`config.mk`:
```
export PLATFORM = ihp-sg13g2
export DESIGN_NAME = svm_mac_sequencer
export DESIGN_NICKNAME = d
export VERILOG_FILES = /design/src/rtl/svm_pkg.sv /design/src/rtl/multiply_quantize.sv /design/src/rtl/svm_mac_sequencer.sv
export SDC_FILE = /design/constraint.sdc
export NUM_CORES = 1
export LEC_CHECK = 0
export ABC_AREA = 1
export BUFFER_PORTS_ARGS = -buffer_cell sg13g2_buf_4
export CORE_ASPECT_RATIO = 1.5
export CORE_MARGIN = 20
export CORE_UTILIZATION = 45
export DETAILED_ROUTE_END_ITERATION = 16
export PLACE_DENSITY = 0.73
export SLEW_MARGIN = 20
export SYNTH_ARGS = -nofsm -noshare
export SYNTH_HDL_FRONTEND = slang
export SYNTH_HIERARCHICAL = 1
export SYNTH_SLANG_ARGS = --single-unit
export TNS_END_PERCENT = 50
```
`constraint.sdc`:
```
create_clock -name clk -period 6.5 [get_ports clk]
set_input_delay 0.325 -clock clk [delete_from_list [all_inputs] [get_ports clk]]
set_output_delay 0.325 -clock clk [all_outputs]
set_load 0.05 [all_outputs]
```
`src/rtl/svm_pkg.sv`:
```
// Shared constants and FSM state encoding for the SVM MAC sequencer.
package svm_pkg;

  localparam int SVM_NBITS     = 8;
  localparam int SVM_NPARALLEL = 4;
  localparam int SVM_NFEATURES = 16;

  typedef enum logic [1:0] {
    ST_LOAD = 2'd0,
    ST_MAC  = 2'd1,
    ST_DONE = 2'd2
  } svm_state_e;

endpackage

```
`src/rtl/multiply_quantize.sv`:
```
// Per-lane signed weight x feature multiply, keeping the upper NBITS of the
// 2*NBITS product (arithmetic shift right by NBITS).
module multiply_quantize #(
  parameter int NBITS     = 8,
  parameter int NPARALLEL = 4
) (
  input  logic [NPARALLEL-1:0][NBITS-1:0] weights,
  input  logic signed [NBITS-1:0]         feature,
  output logic [NPARALLEL-1:0][NBITS-1:0] quant
);

  logic signed [2*NBITS-1:0] feature_ext;

  assign feature_ext = {{NBITS{feature[NBITS-1]}}, feature};

  for (genvar p = 0; p < NPARALLEL; p++) begin : g_lane
    logic signed [2*NBITS-1:0] weight_ext;
    logic signed [2*NBITS-1:0] prod;

    // Both operands are sign-extended to full width, so the truncated
    // product is the exact signed product.
    assign weight_ext = {{NBITS{weights[p][NBITS-1]}}, weights[p]};
    assign prod       = weight_ext * feature_ext;
    assign quant[p]   = prod[2*NBITS-1:NBITS];
  end

endmodule

```
`src/rtl/svm_mac_sequencer.sv`:
```
// Streams NFEATURES features, fetches one weight row per feature and
// accumulates the quantized products of NPARALLEL lanes into one result.
module svm_mac_sequencer
  import svm_pkg::*;
#(
  parameter int NBITS     = SVM_NBITS,
  parameter int NPARALLEL = SVM_NPARALLEL,
  parameter int NFEATURES = SVM_NFEATURES,
  parameter int ACCBITS   = NBITS + $clog2(NFEATURES)
) (
  input  logic                                  clk,
  input  logic                                  rst_n,
  input  logic                                  clear,
  input  logic                                  in_valid,
  output logic                                  in_ready,
  input  logic signed [NBITS-1:0]               in_feature,
  output logic                                  rom_en,
  output logic [$clog2(NFEATURES)-1:0]          rom_addr,
  input  logic [NPARALLEL-1:0][NBITS-1:0]       rom_data,
  output logic                                  out_valid,
  input  logic                                  out_ready,
  output logic [NPARALLEL-1:0][ACCBITS-1:0]     out_acc,
  output logic                                  busy,
  output svm_state_e                            dbg_state
);

  localparam int IW = $clog2(NFEATURES);
  localparam logic [IW-1:0] LAST_IDX = IW'(NFEATURES - 1);

  // Handshakes: a transfer happens on a rising edge where valid && ready are
  // both high and clear is low; a valid output holds its data until then.

  svm_state_e                        state, state_next;
  logic [IW-1:0]                     idx, idx_next;
  logic signed [NBITS-1:0]           feature;
  logic [NPARALLEL-1:0][ACCBITS-1:0] acc;
  logic [NPARALLEL-1:0][NBITS-1:0]   quant;
  logic                              load_feature;
  logic                              acc_add;
  logic                              acc_zero;

  multiply_quantize #(
    .NBITS     (NBITS),
    .NPARALLEL (NPARALLEL)
  ) u_mq (
    .weights (rom_data),
    .feature (feature),
    .quant   (quant)
  );

  always_comb begin
    state_next   = state;
    idx_next     = idx;
    load_feature = 1'b0;
    acc_add      = 1'b0;
    acc_zero     = 1'b0;
    in_ready     = 1'b0;
    out_valid    = 1'b0;
    rom_en       = 1'b0;
    case (state)
      ST_LOAD: begin
        in_ready = 1'b1;
        if (in_valid && !clear && rst_n) begin
          load_feature = 1'b1;
          rom_en       = 1'b1;
          state_next   = ST_MAC;
        end
      end
      ST_MAC: begin
        acc_add = 1'b1;
        if (idx == LAST_IDX) begin
          idx_next   = '0;
          state_next = ST_DONE;
        end else begin
          idx_next   = idx + 1'b1;
          state_next = ST_LOAD;
        end
      end
      ST_DONE: begin
        out_valid = 1'b1;
        if (out_ready) begin
          acc_zero   = 1'b1;
          state_next = ST_LOAD;
        end
      end
      default: state_next = ST_LOAD;
    endcase
    // Abort wins over any handshake; a pending result is simply dropped.
    if (clear) begin
      state_next = ST_LOAD;
      idx_next   = '0;
      acc_zero   = 1'b1;
      acc_add    = 1'b0;
    end
  end

  always_ff @(posedge clk) begin
    if (!rst_n) begin
      state   <= ST_LOAD;
      idx     <= '0;
      feature <= '0;
      acc     <= '0;
    end else begin
      state <= state_next;
      idx   <= idx_next;
      if (load_feature) feature <= in_feature;
      if (acc_zero) begin
        acc <= '0;
      end else if (acc_add) begin
        for (int p = 0; p < NPARALLEL; p++) begin
          acc[p] <= acc[p] + {{(ACCBITS-NBITS){quant[p][NBITS-1]}}, quant[p]};
        end
      end
    end
  end

  assign rom_addr  = idx;
  assign out_acc   = acc;
  assign busy      = (idx != '0) || (state != ST_LOAD);
  assign dbg_state = state;

endmodule

```
==> metrics.txt, run 1 <==
RSZ-0062 raised after global routing no; startpoint types register; DRC Markers 0; Fmax 0.250 GHz; Mapped Area 25,800 µm²; Core ar. 56,000 µm²; worst-skew pair later-pin latency 0.23 ns; Die X 235 µm; vias in the first global route 13,476; worst flop-to-flop path endpoint out_acc[22]; crit-path most repeated cell nand2_1; post-synth cell types 33; number of CTS-inserted buffers 17; Final Hold Fails 0; clk sinks 62; Slew HR 0.868; Setup Fix Bufs, Post-CTS 0; Detailed Place HPWL 42,700 µm; root buf cell buf_16; max-fanout violation count 1; failing checks fanout limit; pin count of the biggest net entering global routing 17; hold_buf cts 0; Clock transition at path regs 0.03 ns; GPL Wtd Cong 0.500; outcome finished with violations; period utilization 0.614; GR Util All Layers 0.0832; share of the synthesized area in the top cell type 0.167; clock buffer depth 2; final wirelength 49,400 µm; Critical path origin feature[3]; skew final 0.0207 ns; number of well taps 0; Max Cap Viol 0; DR vias 14,184; num ports 103; most common library cells after synthesis nand2_1 (514), xnor2_1 (297), inv_1 (241); most frequent cell after synthesis nand2_1; Final Setup Violations 0; share of post-route cells with drive strength above 1 0.109; cts repair resizes 0; Finished Layout Cells 2,552; Worst Path Required 6.59 ns; pins over their slew limit 0; R2R Setup Slk 2.51 ns; row count 76; Syn Inst Count 2,386; WL/cell 19.4 µm; Die ar. 78,500 µm²; slowest library cell on the worst path dfrbpq_1; crit end category register; Seq cells post-synth 62; drt pass-1 iters 5; Main synth FF type dfrbpq_1; yosys warns 4; CP arrival 4.09 ns; vias per inst 5.56; pwr dens 64.8 nW/µm²; Least-Margin Pin Slew 0.332 ns; DP Cell Count 2,533; Initial DRC Count 691; leading area contributor after synthesis xnor2_1; setup TNS 0 ns; crit path kind register to register; Final Core Density 0.488; H-tree levels 4; R2R cell count 35; Chip Height 333 µm; main area contributors after synthesis xnor2_1 (17%), nand2_1 (14%), dfrbpq_1 (12%), xor2_1 (8.3%), a21oi_1 (6.2%); Power, Total 1.77 mW; static leakage 1900 nW; crit path max fanout 8; Final #Nets 2,597; CTS tree done; total global routing overflow 0; initial antenna violation count 0; syn avg cell area 10.8 µm²; max incr delay on CP 0.27 ns; ANT cells 0; Critical Path End out_acc[22]; synthesis-to-layout area growth 5.89%; worst vdd ir 0.00182 V; sequential share of the synthesized area 0.118; Initial Util 0.461; global-route wire length before repair 79,900 µm; fin crit period 3.99 ns; IO Port Bufs 102; worst hold path type register to register; worst reg2reg path startpoint feature[3]; Antenna Nets Post-Route 0
[per-layer routing]
layer / wire, µm / vias up / track usage
Metal1: - / 7745 / -
Metal2: 28000 / 6075 / 0.222
Metal3: 19500 / 362 / 0.120
Metal4: 1890 / 2 / 0.000219
Metal5: 1 / - / 0
[cell type report]
| cell class | count | area (µm²) |
|---|---|---|
| Fill cell | 3542 | 28700 |
| Inverter | 249 | 1390 |
| Clock buffer | 17 | 771 |
| Sequential cell | 62 | 3040 |
| Multi-Input combinational cell | 1974 | 19600 |
| Timing Repair Buffer | 186 | 2090 |
| Clock inverter | 2 | 10.9 |
| Tie cell | 62 | 450 |
[placed cells by master, fill, tap and decap left out, types with 2 or more instances in the layout]
cell type,instances
a21o_1,29
a21oi_1,176
a21oi_2,8
a22oi_1,7
and2_1,29
and3_1,4
buf_1,84
buf_16,17
buf_4,102
dfrbpq_1,62
inv_1,243
inv_2,5
inv_4,2
nand2_1,514
nand2_2,120
nand2b_1,48
nand2b_2,9
nand3_1,162
nand3b_1,5
nand4_1,5
nor2_1,183
nor2_2,13
nor2b_1,54
nor3_1,25
o21ai_1,122
or2_1,15
tiehi,62
xnor2_1,297
xor2_1,148
[flip-flops by register name (all words and copies together), names as in the netlist]
| name | cells |
|---|---|
| dbg_state | 2 |
| feature | 8 |
| out_acc | 48 |
| rom_addr | 4 |
[worst max-delay path: cells and delay by family, from the launching register on]
kind	cells	cell delay [ns]
AND/OR/NAND/NOR	24	1.90
XOR/XNOR	4	0.56
flip-flops	1	0.27
buffers and inverters	3	0.73
AO/OA/AOI/OAI	4	0.39
[kinds of logic after synthesis]
logic type,count (synthesis),share of synthesized area
flops,62,0.118
xor+xnor,445,0.250
other cells,1,0.000281
simple gates,1187,0.382
compound gates,342,0.127
buf+inv,349,0.123
[worst min path at each step]
stage	startpoint	end	slack, ns	cells past startpoint
after floorplan	feature[0]	feature[0]	0.29	2
after global placement	out_acc[35]	out_acc[35]	0.29	2
after detailed placement	out_acc[35]	out_acc[35]	0.30	2
after CTS	out_ready	dbg_state[1]	0.23	3
after global routing	in_feature[2]	feature[2]	0.21	3
final	out_acc[35]	out_acc[35]	0.30	2
[through the flow]
step | setup slack [ns] | cell area [µm²] | hold WS [ns]
floorplan | 3.37 | 26200 | 0.285
detailed placement | 2.53 | 26500 | 0.297
finish | 2.51 | 27300 | 0.298
global placement | 2.70 | 26500 | 0.290
CTS | 2.59 | 27300 | 0.232
global route | 2.00 | 27300 | 0.212
[power by group]
group / internal [mW] / switching, mW
clock: 0.377 / 0.151
sequential: 0.526 / 0.00679
combinational: 0.294 / 0.413
Note: power is estimated with default switching activity, not from simulation.
==> run 2, diff against run 1 <==
==> constraint.sdc (replaced) <==
create_clock -name clk -period 4.17 [get_ports clk]
set_input_delay 0.2085 -clock clk [delete_from_list [all_inputs] [get_ports clk]]
set_output_delay 0.2085 -clock clk [all_outputs]
set_load 0.05 [all_outputs]
==> run 2 against run 1 <==
The flow still finishes with violations (fanout limit). Sequential cell count did not move. Sequential power rose by 56%. Worst hold slack got worse by 0.10 ns. Combinational power rose by 56%. Critical endpoint is now out_acc[35].
==> metrics.txt, run 2 (same netlist as run 1, synthesis figures left out) <==
drt pass-1 iters 4 (-1); Setup Fix Bufs, Post-CTS 0 (unchanged); pin count of the biggest net entering global routing 17 (unchanged); failing checks fanout limit; cts repair resizes 0 (unchanged); RSZ-0062 raised after global routing no; skew final 0.0215 ns (+0.000856 ns); Worst Path Required 4.28 ns (-2.31 ns); crit path max fanout 8 (unchanged); worst setup margin 0.409 ns (-2.10 ns); Max Cap Viol 0 (unchanged); pins over their slew limit 0 (unchanged); static leakage 1900 nW (about the same); Final Setup Violations 0 (unchanged); slowest library cell on the worst path dfrbpq_1; Metal3 routed WL 19,500 µm (+0.14%); max reg flops 48 (unchanged); number of well taps 0 (unchanged); max incr delay on CP 0.29 ns (+0.02 ns); Clock transition at path regs 0.02 ns (about the same); Chip Height 333 µm (unchanged); H-tree levels 4 (unchanged); Slew HR 0.841 (-0.0263); IO Port Bufs 102 (unchanged); CTS tree done; Initial DRC Count 591 (-14%); startpoint types register; Core ar. 56,000 µm² (unchanged); Antenna Nets Post-Route 0 (unchanged); vias per inst 5.54 (-0.40%); Fmax 0.266 GHz (+6.2%); pwr dens 100 nW/µm² (+55%); number of CTS-inserted buffers 17 (unchanged); hold_buf cts 0 (unchanged); CP arrival 3.87 ns (-0.22 ns); Setup WS pre-CTS 0.424 ns (-2.11 ns); share of post-route cells with drive strength above 1 0.110 (+0.00148); global-route wire length before repair 78,500 µm (-1.7%); worst-skew pair later-pin latency 0.23 ns (about the same); max-fanout violation count 1 (unchanged); WL/cell 18.8 µm (-3.0%); Power, Total 2.74 mW (+55%); outcome finished with violations; clk sinks 62 (unchanged); fin crit period 3.76 ns (-0.233 ns); Finished Layout Cells 2,563 (+0.43%); wl on Metal2 26,500 µm (-5.5%); DP Cell Count 2,544 (+0.43%); setup TNS 0 ns (unchanged); period utilization 0.902 (+0.287); DRC Markers 0 (unchanged); commonest non-fill, non-tap cell in the layout nand2_1; Detailed Place HPWL 41,900 µm (-1.9%); worst vdd ir 0.00651 V (+260%); commonest non-fill, non-tap cells in the layout nand2_1 (514), xnor2_1 (297), inv_1 (243); Final #Nets 2,608 (+0.42%); DR vias 14,188 (+0.028%); GPL Wtd Cong 0.511 (+2.2%); Die ar. 78,500 µm² (unchanged); root buf cell buf_16; GR Util All Layers 0.0814 (-0.00182); ANT cells 0 (unchanged); clock buffer depth 2 (unchanged); Initial Util 0.461 (unchanged); num ports 103 (unchanged); crit path kind register to register; Die X 235 µm (unchanged); crit end category register; worst hold path type input pin to register; initial antenna violation count 0 (unchanged); final wirelength 48,100 µm (-2.6%); DR WL Metal4 2110 µm (+12%); Least-Margin Pin Slew 0.398 ns (+0.0660 ns); Final Core Density 0.489 (+0.00159); total global routing overflow 0 (unchanged); Final Hold Fails 0 (unchanged); row count 76 (unchanged); synthesis-to-layout area growth 6.23%; vias in the first global route 13,338 (-1.0%)
-- run 2: cell types whose count changed in the layout (fill, tap and decap cells not counted), sizes merged --
cell	previous run	this run
buf	203	214
-- run 2: through the flow --
step,hold slack [ns],area [µm²]
final,0.196,27400
after global routing,0.142,27400
after CTS,0.190,27400
after detailed placement,0.294,26600
after global placement,0.289,26600
after floorplan,0.285,26200
-- run 2: cell type report --
type	instances	area [µm²]
Tie cell	62	450
Clock buffer	17	771
Inverter	249	1390
Fill cell	3521	28600
Clock inverter	2	10.9
Multi-Input combinational cell	1974	19600
Timing Repair Buffer	197	2180
Sequential cell	62	3040
-- run 2: path summary, 6_finish.rpt --
kind / start / endpoint / slack [ns] / cells past startpoint
setup / recovery: feature[2] / out_acc[35] / 0.41 / 25
hold / removal: in_valid / dbg_state[0] / 0.20 / 3
setup reg to reg: feature[2] / out_acc[35] / 0.41 / 25
hold reg to reg: out_acc[35] / out_acc[35] / 0.30 / 2
-- run 2: power breakdown --
part,switching [mW],internal [mW]
Combinational,0.637,0.461
Sequential,0.0106,0.820
Clock,0.226,0.588
-- run 2: critical path, delay by kind of cell (launching register included) --
family                    cells  cell delay [ns]
DFF                           1             0.29
buffers and inverters         5             0.80
AOI/OAI and AO/OA             1             0.29
and+or+nand+nor              13             1.18
xor gates and xnor gates      6             1.05
-- run 2: per-layer routing --
layer   vias up  global-route usage  part of all wire
Metal1     7784                   -                 -
Metal5        -                   0                 0
Metal3      333               0.122              0.41
Metal4        0             0.00148             0.044
Metal2     6071               0.211              0.55
==> run 3, diff against run 2 <==
--- a/config.mk
+++ b/config.mk
@@ -11,10 +11,10 @@
 export CORE_MARGIN = 20
 export CORE_UTILIZATION = 45
 export DETAILED_ROUTE_END_ITERATION = 16
+export MAX_ROUTING_LAYER = Metal4
 export PLACE_DENSITY = 0.73
 export SLEW_MARGIN = 20
 export SYNTH_ARGS = -nofsm -noshare
 export SYNTH_HDL_FRONTEND = slang
-export SYNTH_HIERARCHICAL = 1
 export SYNTH_SLANG_ARGS = --single-unit
 export TNS_END_PERCENT = 50
==> run 3 against run 2 <==
The run still ends with fanout limit unresolved. Via count grew 3.7%. Sequential share of layout area shrank 0.19 points. Total power grew 1.5%. Core utilization shrank 1.2 points. Non-clock buffer count shrank 12. Combinational power is essentially flat. Worst hold slack is essentially flat. Clock skew grew 0.0079 ns. Global-route usage grew 3.2 points. Synthesized area grew 3.0%. Cell count grew 2.9%. Sequential cell count is the same. Largest power group unchanged.
==> metrics.txt, run 3 <==
outcome finished with violations; failing checks fanout limit; Die ar. 80,500 µm² (+2.6%); Slew HR 0.824 (-0.0175); total global routing overflow 0 (unchanged); Fmax 0.264 GHz (-0.53%); period utilization 0.907 (+0.00485); pin count of the biggest net entering global routing 17 (unchanged); num ports 103 (unchanged); H-tree levels 4 (unchanged); startpoint types register; CTS tree done; DP Area 27,100 µm² (+1.7%); final wirelength 50,400 µm (+4.7%); Antenna Nets Post-Route 0 (unchanged); CP delay by family, top simple AND/OR/NAND/NOR gates; CP arrival 3.90 ns (+0.03 ns); fin crit period 3.78 ns (+0.0202 ns); Syn Inst Count 2,479 (+3.9%); max incr delay on CP 0.29 ns (about the same); pwr dens 99.8 nW/µm² (-0.28%); DR vias 14,706 (+3.7%); crit path max fanout 7 (-1); syn avg cell area 10.7 µm² (-0.83%); Core ar. 58,400 µm² (+4.4%); worst hold path type input pin to register; pins over their slew limit 0 (unchanged); Initial Util 0.455 (-0.00604); Final Hold Fails 0 (unchanged); number of CTS-inserted buffers 17 (unchanged); Hold Startpoint in_feature[4]; Final Setup Violations 0 (unchanged); initial antenna violation count 0 (unchanged); Seq cells post-synth 62 (unchanged); sequential share of the synthesized area 0.114 (-0.00346); clk sinks 62 (unchanged); hold_ws 0.196 ns (-0.0000590 ns); crit path kind register to register; Critical path origin feature[7]; RSZ-0062 raised after global routing yes; commonest non-fill, non-tap cell in the layout nand2_1; hold path cells 3 (unchanged); static leakage 2000 nW (+5.1%); number of well taps 0 (unchanged); yosys warns 1 (-3); CP Depth 31 (+24%); slowest library cell on the worst path dfrbpq_1; vias per inst 5.57 (+0.70%); R2R cell count 31 (+24%); main area contributors after synthesis xnor2_1 (16%), nand2_1 (15%), dfrbpq_1 (11%), nand3_1 (7.1%), xor2_1 (6.8%); commonest non-fill, non-tap cells in the layout nand2_1 (544), xnor2_1 (291), inv_1 (261); most frequent cell after synthesis nand2_1; skew final 0.0295 ns (+0.00792 ns); share of post-route cells with drive strength above 1 0.114 (+0.00331); Worst Path Required 4.29 ns (about the same); clock buffer depth 2 (unchanged); Main synth FF type dfrbpq_1; leading area contributor after synthesis xnor2_1; worst reg2reg path startpoint feature[7]; GR Util All Layers 0.114 (+0.0322); post-synth cell types 34 (+3.0%); Clock transition at path regs 0.03 ns (about the same); worst vdd ir 0.00559 V (-14%); Chip Height 338 µm (+1.3%); max-fanout violation count 1 (unchanged); root buf cell buf_16; synthesis-to-layout area growth 4.92%; crit end category register; GPL Wtd Cong 0.649 (+27%); Final Core Density 0.477 (-0.0124); WP buf/inv 1 (-4); R2R Setup Slk 0.39 ns (-0.02 ns); worst-skew pair later-pin latency 0.24 ns (about the same); Final #Nets 2,683 (+2.9%); DRC Markers 0 (unchanged); ANT cells 0 (unchanged); max reg flops 48 (unchanged); IO Port Bufs 102 (unchanged); global-route wire length before repair 80,800 µm (+2.9%); WL/cell 19.1 µm (+1.7%); Detailed Place HPWL 43,200 µm (+3.1%); Final Cell Area 27,900 µm² (+1.8%); drt pass-1 iters 5 (+1); vias in the first global route 13,745 (+3.1%); share of the synthesized area in the top cell type 0.159 (-0.00819); Initial DRC Count 766 (+30%); Die X 238 µm (+1.3%); row count 78 (+2.6%); Max Cap Viol 0 (unchanged); most common library cells after synthesis nand2_1 (544), xnor2_1 (291), inv_1 (259); filler cell count 3,809 (+8.2%); Least-Margin Pin Slew 0.442 ns (+0.0439 ns); Mapped Area 26,600 µm² (+3.0%)
run 3: final timing paths:
path                                    end
worst max register to register  out_acc[11]
worst min register to register   out_acc[0]
worst min-delay path             feature[4]
worst max-delay path            out_acc[11]
run 3: power by group:
part / total (mW) / switching (mW) / internal, mW
sequential: 0.828 / 0.00816 / 0.819
clock: 0.839 / 0.249 / 0.588
combinational: 1.12 / 0.653 / 0.465
total: 2.78 / 0.910 / 1.87
run 3: logic make-up (layout without fill, tap and decap cells):
| group | Yosys count | in the layout | share of synthesized area |
|---|---|---|---|
| AO/OA/AOI/OAI | 351 | 351 | 0.129 |
| buffers and inverters | 380 | 478 | 0.134 |
| other | 1 | 62 | 0.000273 |
| AND/OR/NAND/NOR | 1270 | 1270 | 0.396 |
| XOR/XNOR | 415 | 415 | 0.227 |
| flip-flops | 62 | 62 | 0.114 |
run 3: stage by stage:
stage	setup TNS [ns]	power, mW	setup WS, ns	std cells
2_1_floorplan	0	1.82	1.07	2540
3_3_place_gp	0	1.91	0.513	2617
3_5_place_dp	0	1.94	0.310	2617
4_1_cts	0	2.80	0.348	2636
5_1_grt	-0.0112	2.96	-0.00638	2638
6_report	0	2.78	0.389	2638
run 3: what timing repair did:
action | 4_1_cts | 5_1_grt
endpoints found under the setup margin | 0 | 5
hold endpoints to repair | 0 | 0
gates resized for setup | 0 | 7
setup buffers | 0 | 2
hold buffers | 0 | 0
run 3: layout make-up:
class | count | area, µm² | area share
Clock buffer | 17 | 771 | 0.0277
Clock inverter | 2 | 10.9 | 0.000390
Inverter | 274 | 1540 | 0.0551
Multi-Input combinational cell | 2036 | 20000 | 0.716
Sequential cell | 62 | 3040 | 0.109
Tie cell | 62 | 450 | 0.0161
Timing Repair Buffer | 185 | 2100 | 0.0754
run 3: worst min-delay path, stage by stage:
cell and delay [ns]:
buf_4 0.06, o21ai_1 0.09, a21oi_1 0.04
run 3: layer usage:
| metal | wire length [µm] | vias up | global-route usage |
|---|---|---|---|
| Metal1 | - | 8040 | - |
| Metal2 | 29500 | 6272 | 0.232 |
| Metal3 | 18000 | 394 | 0.108 |
| Metal4 | 2800 | 0 | 0.00197 |
| Metal5 | 0 | - | - |
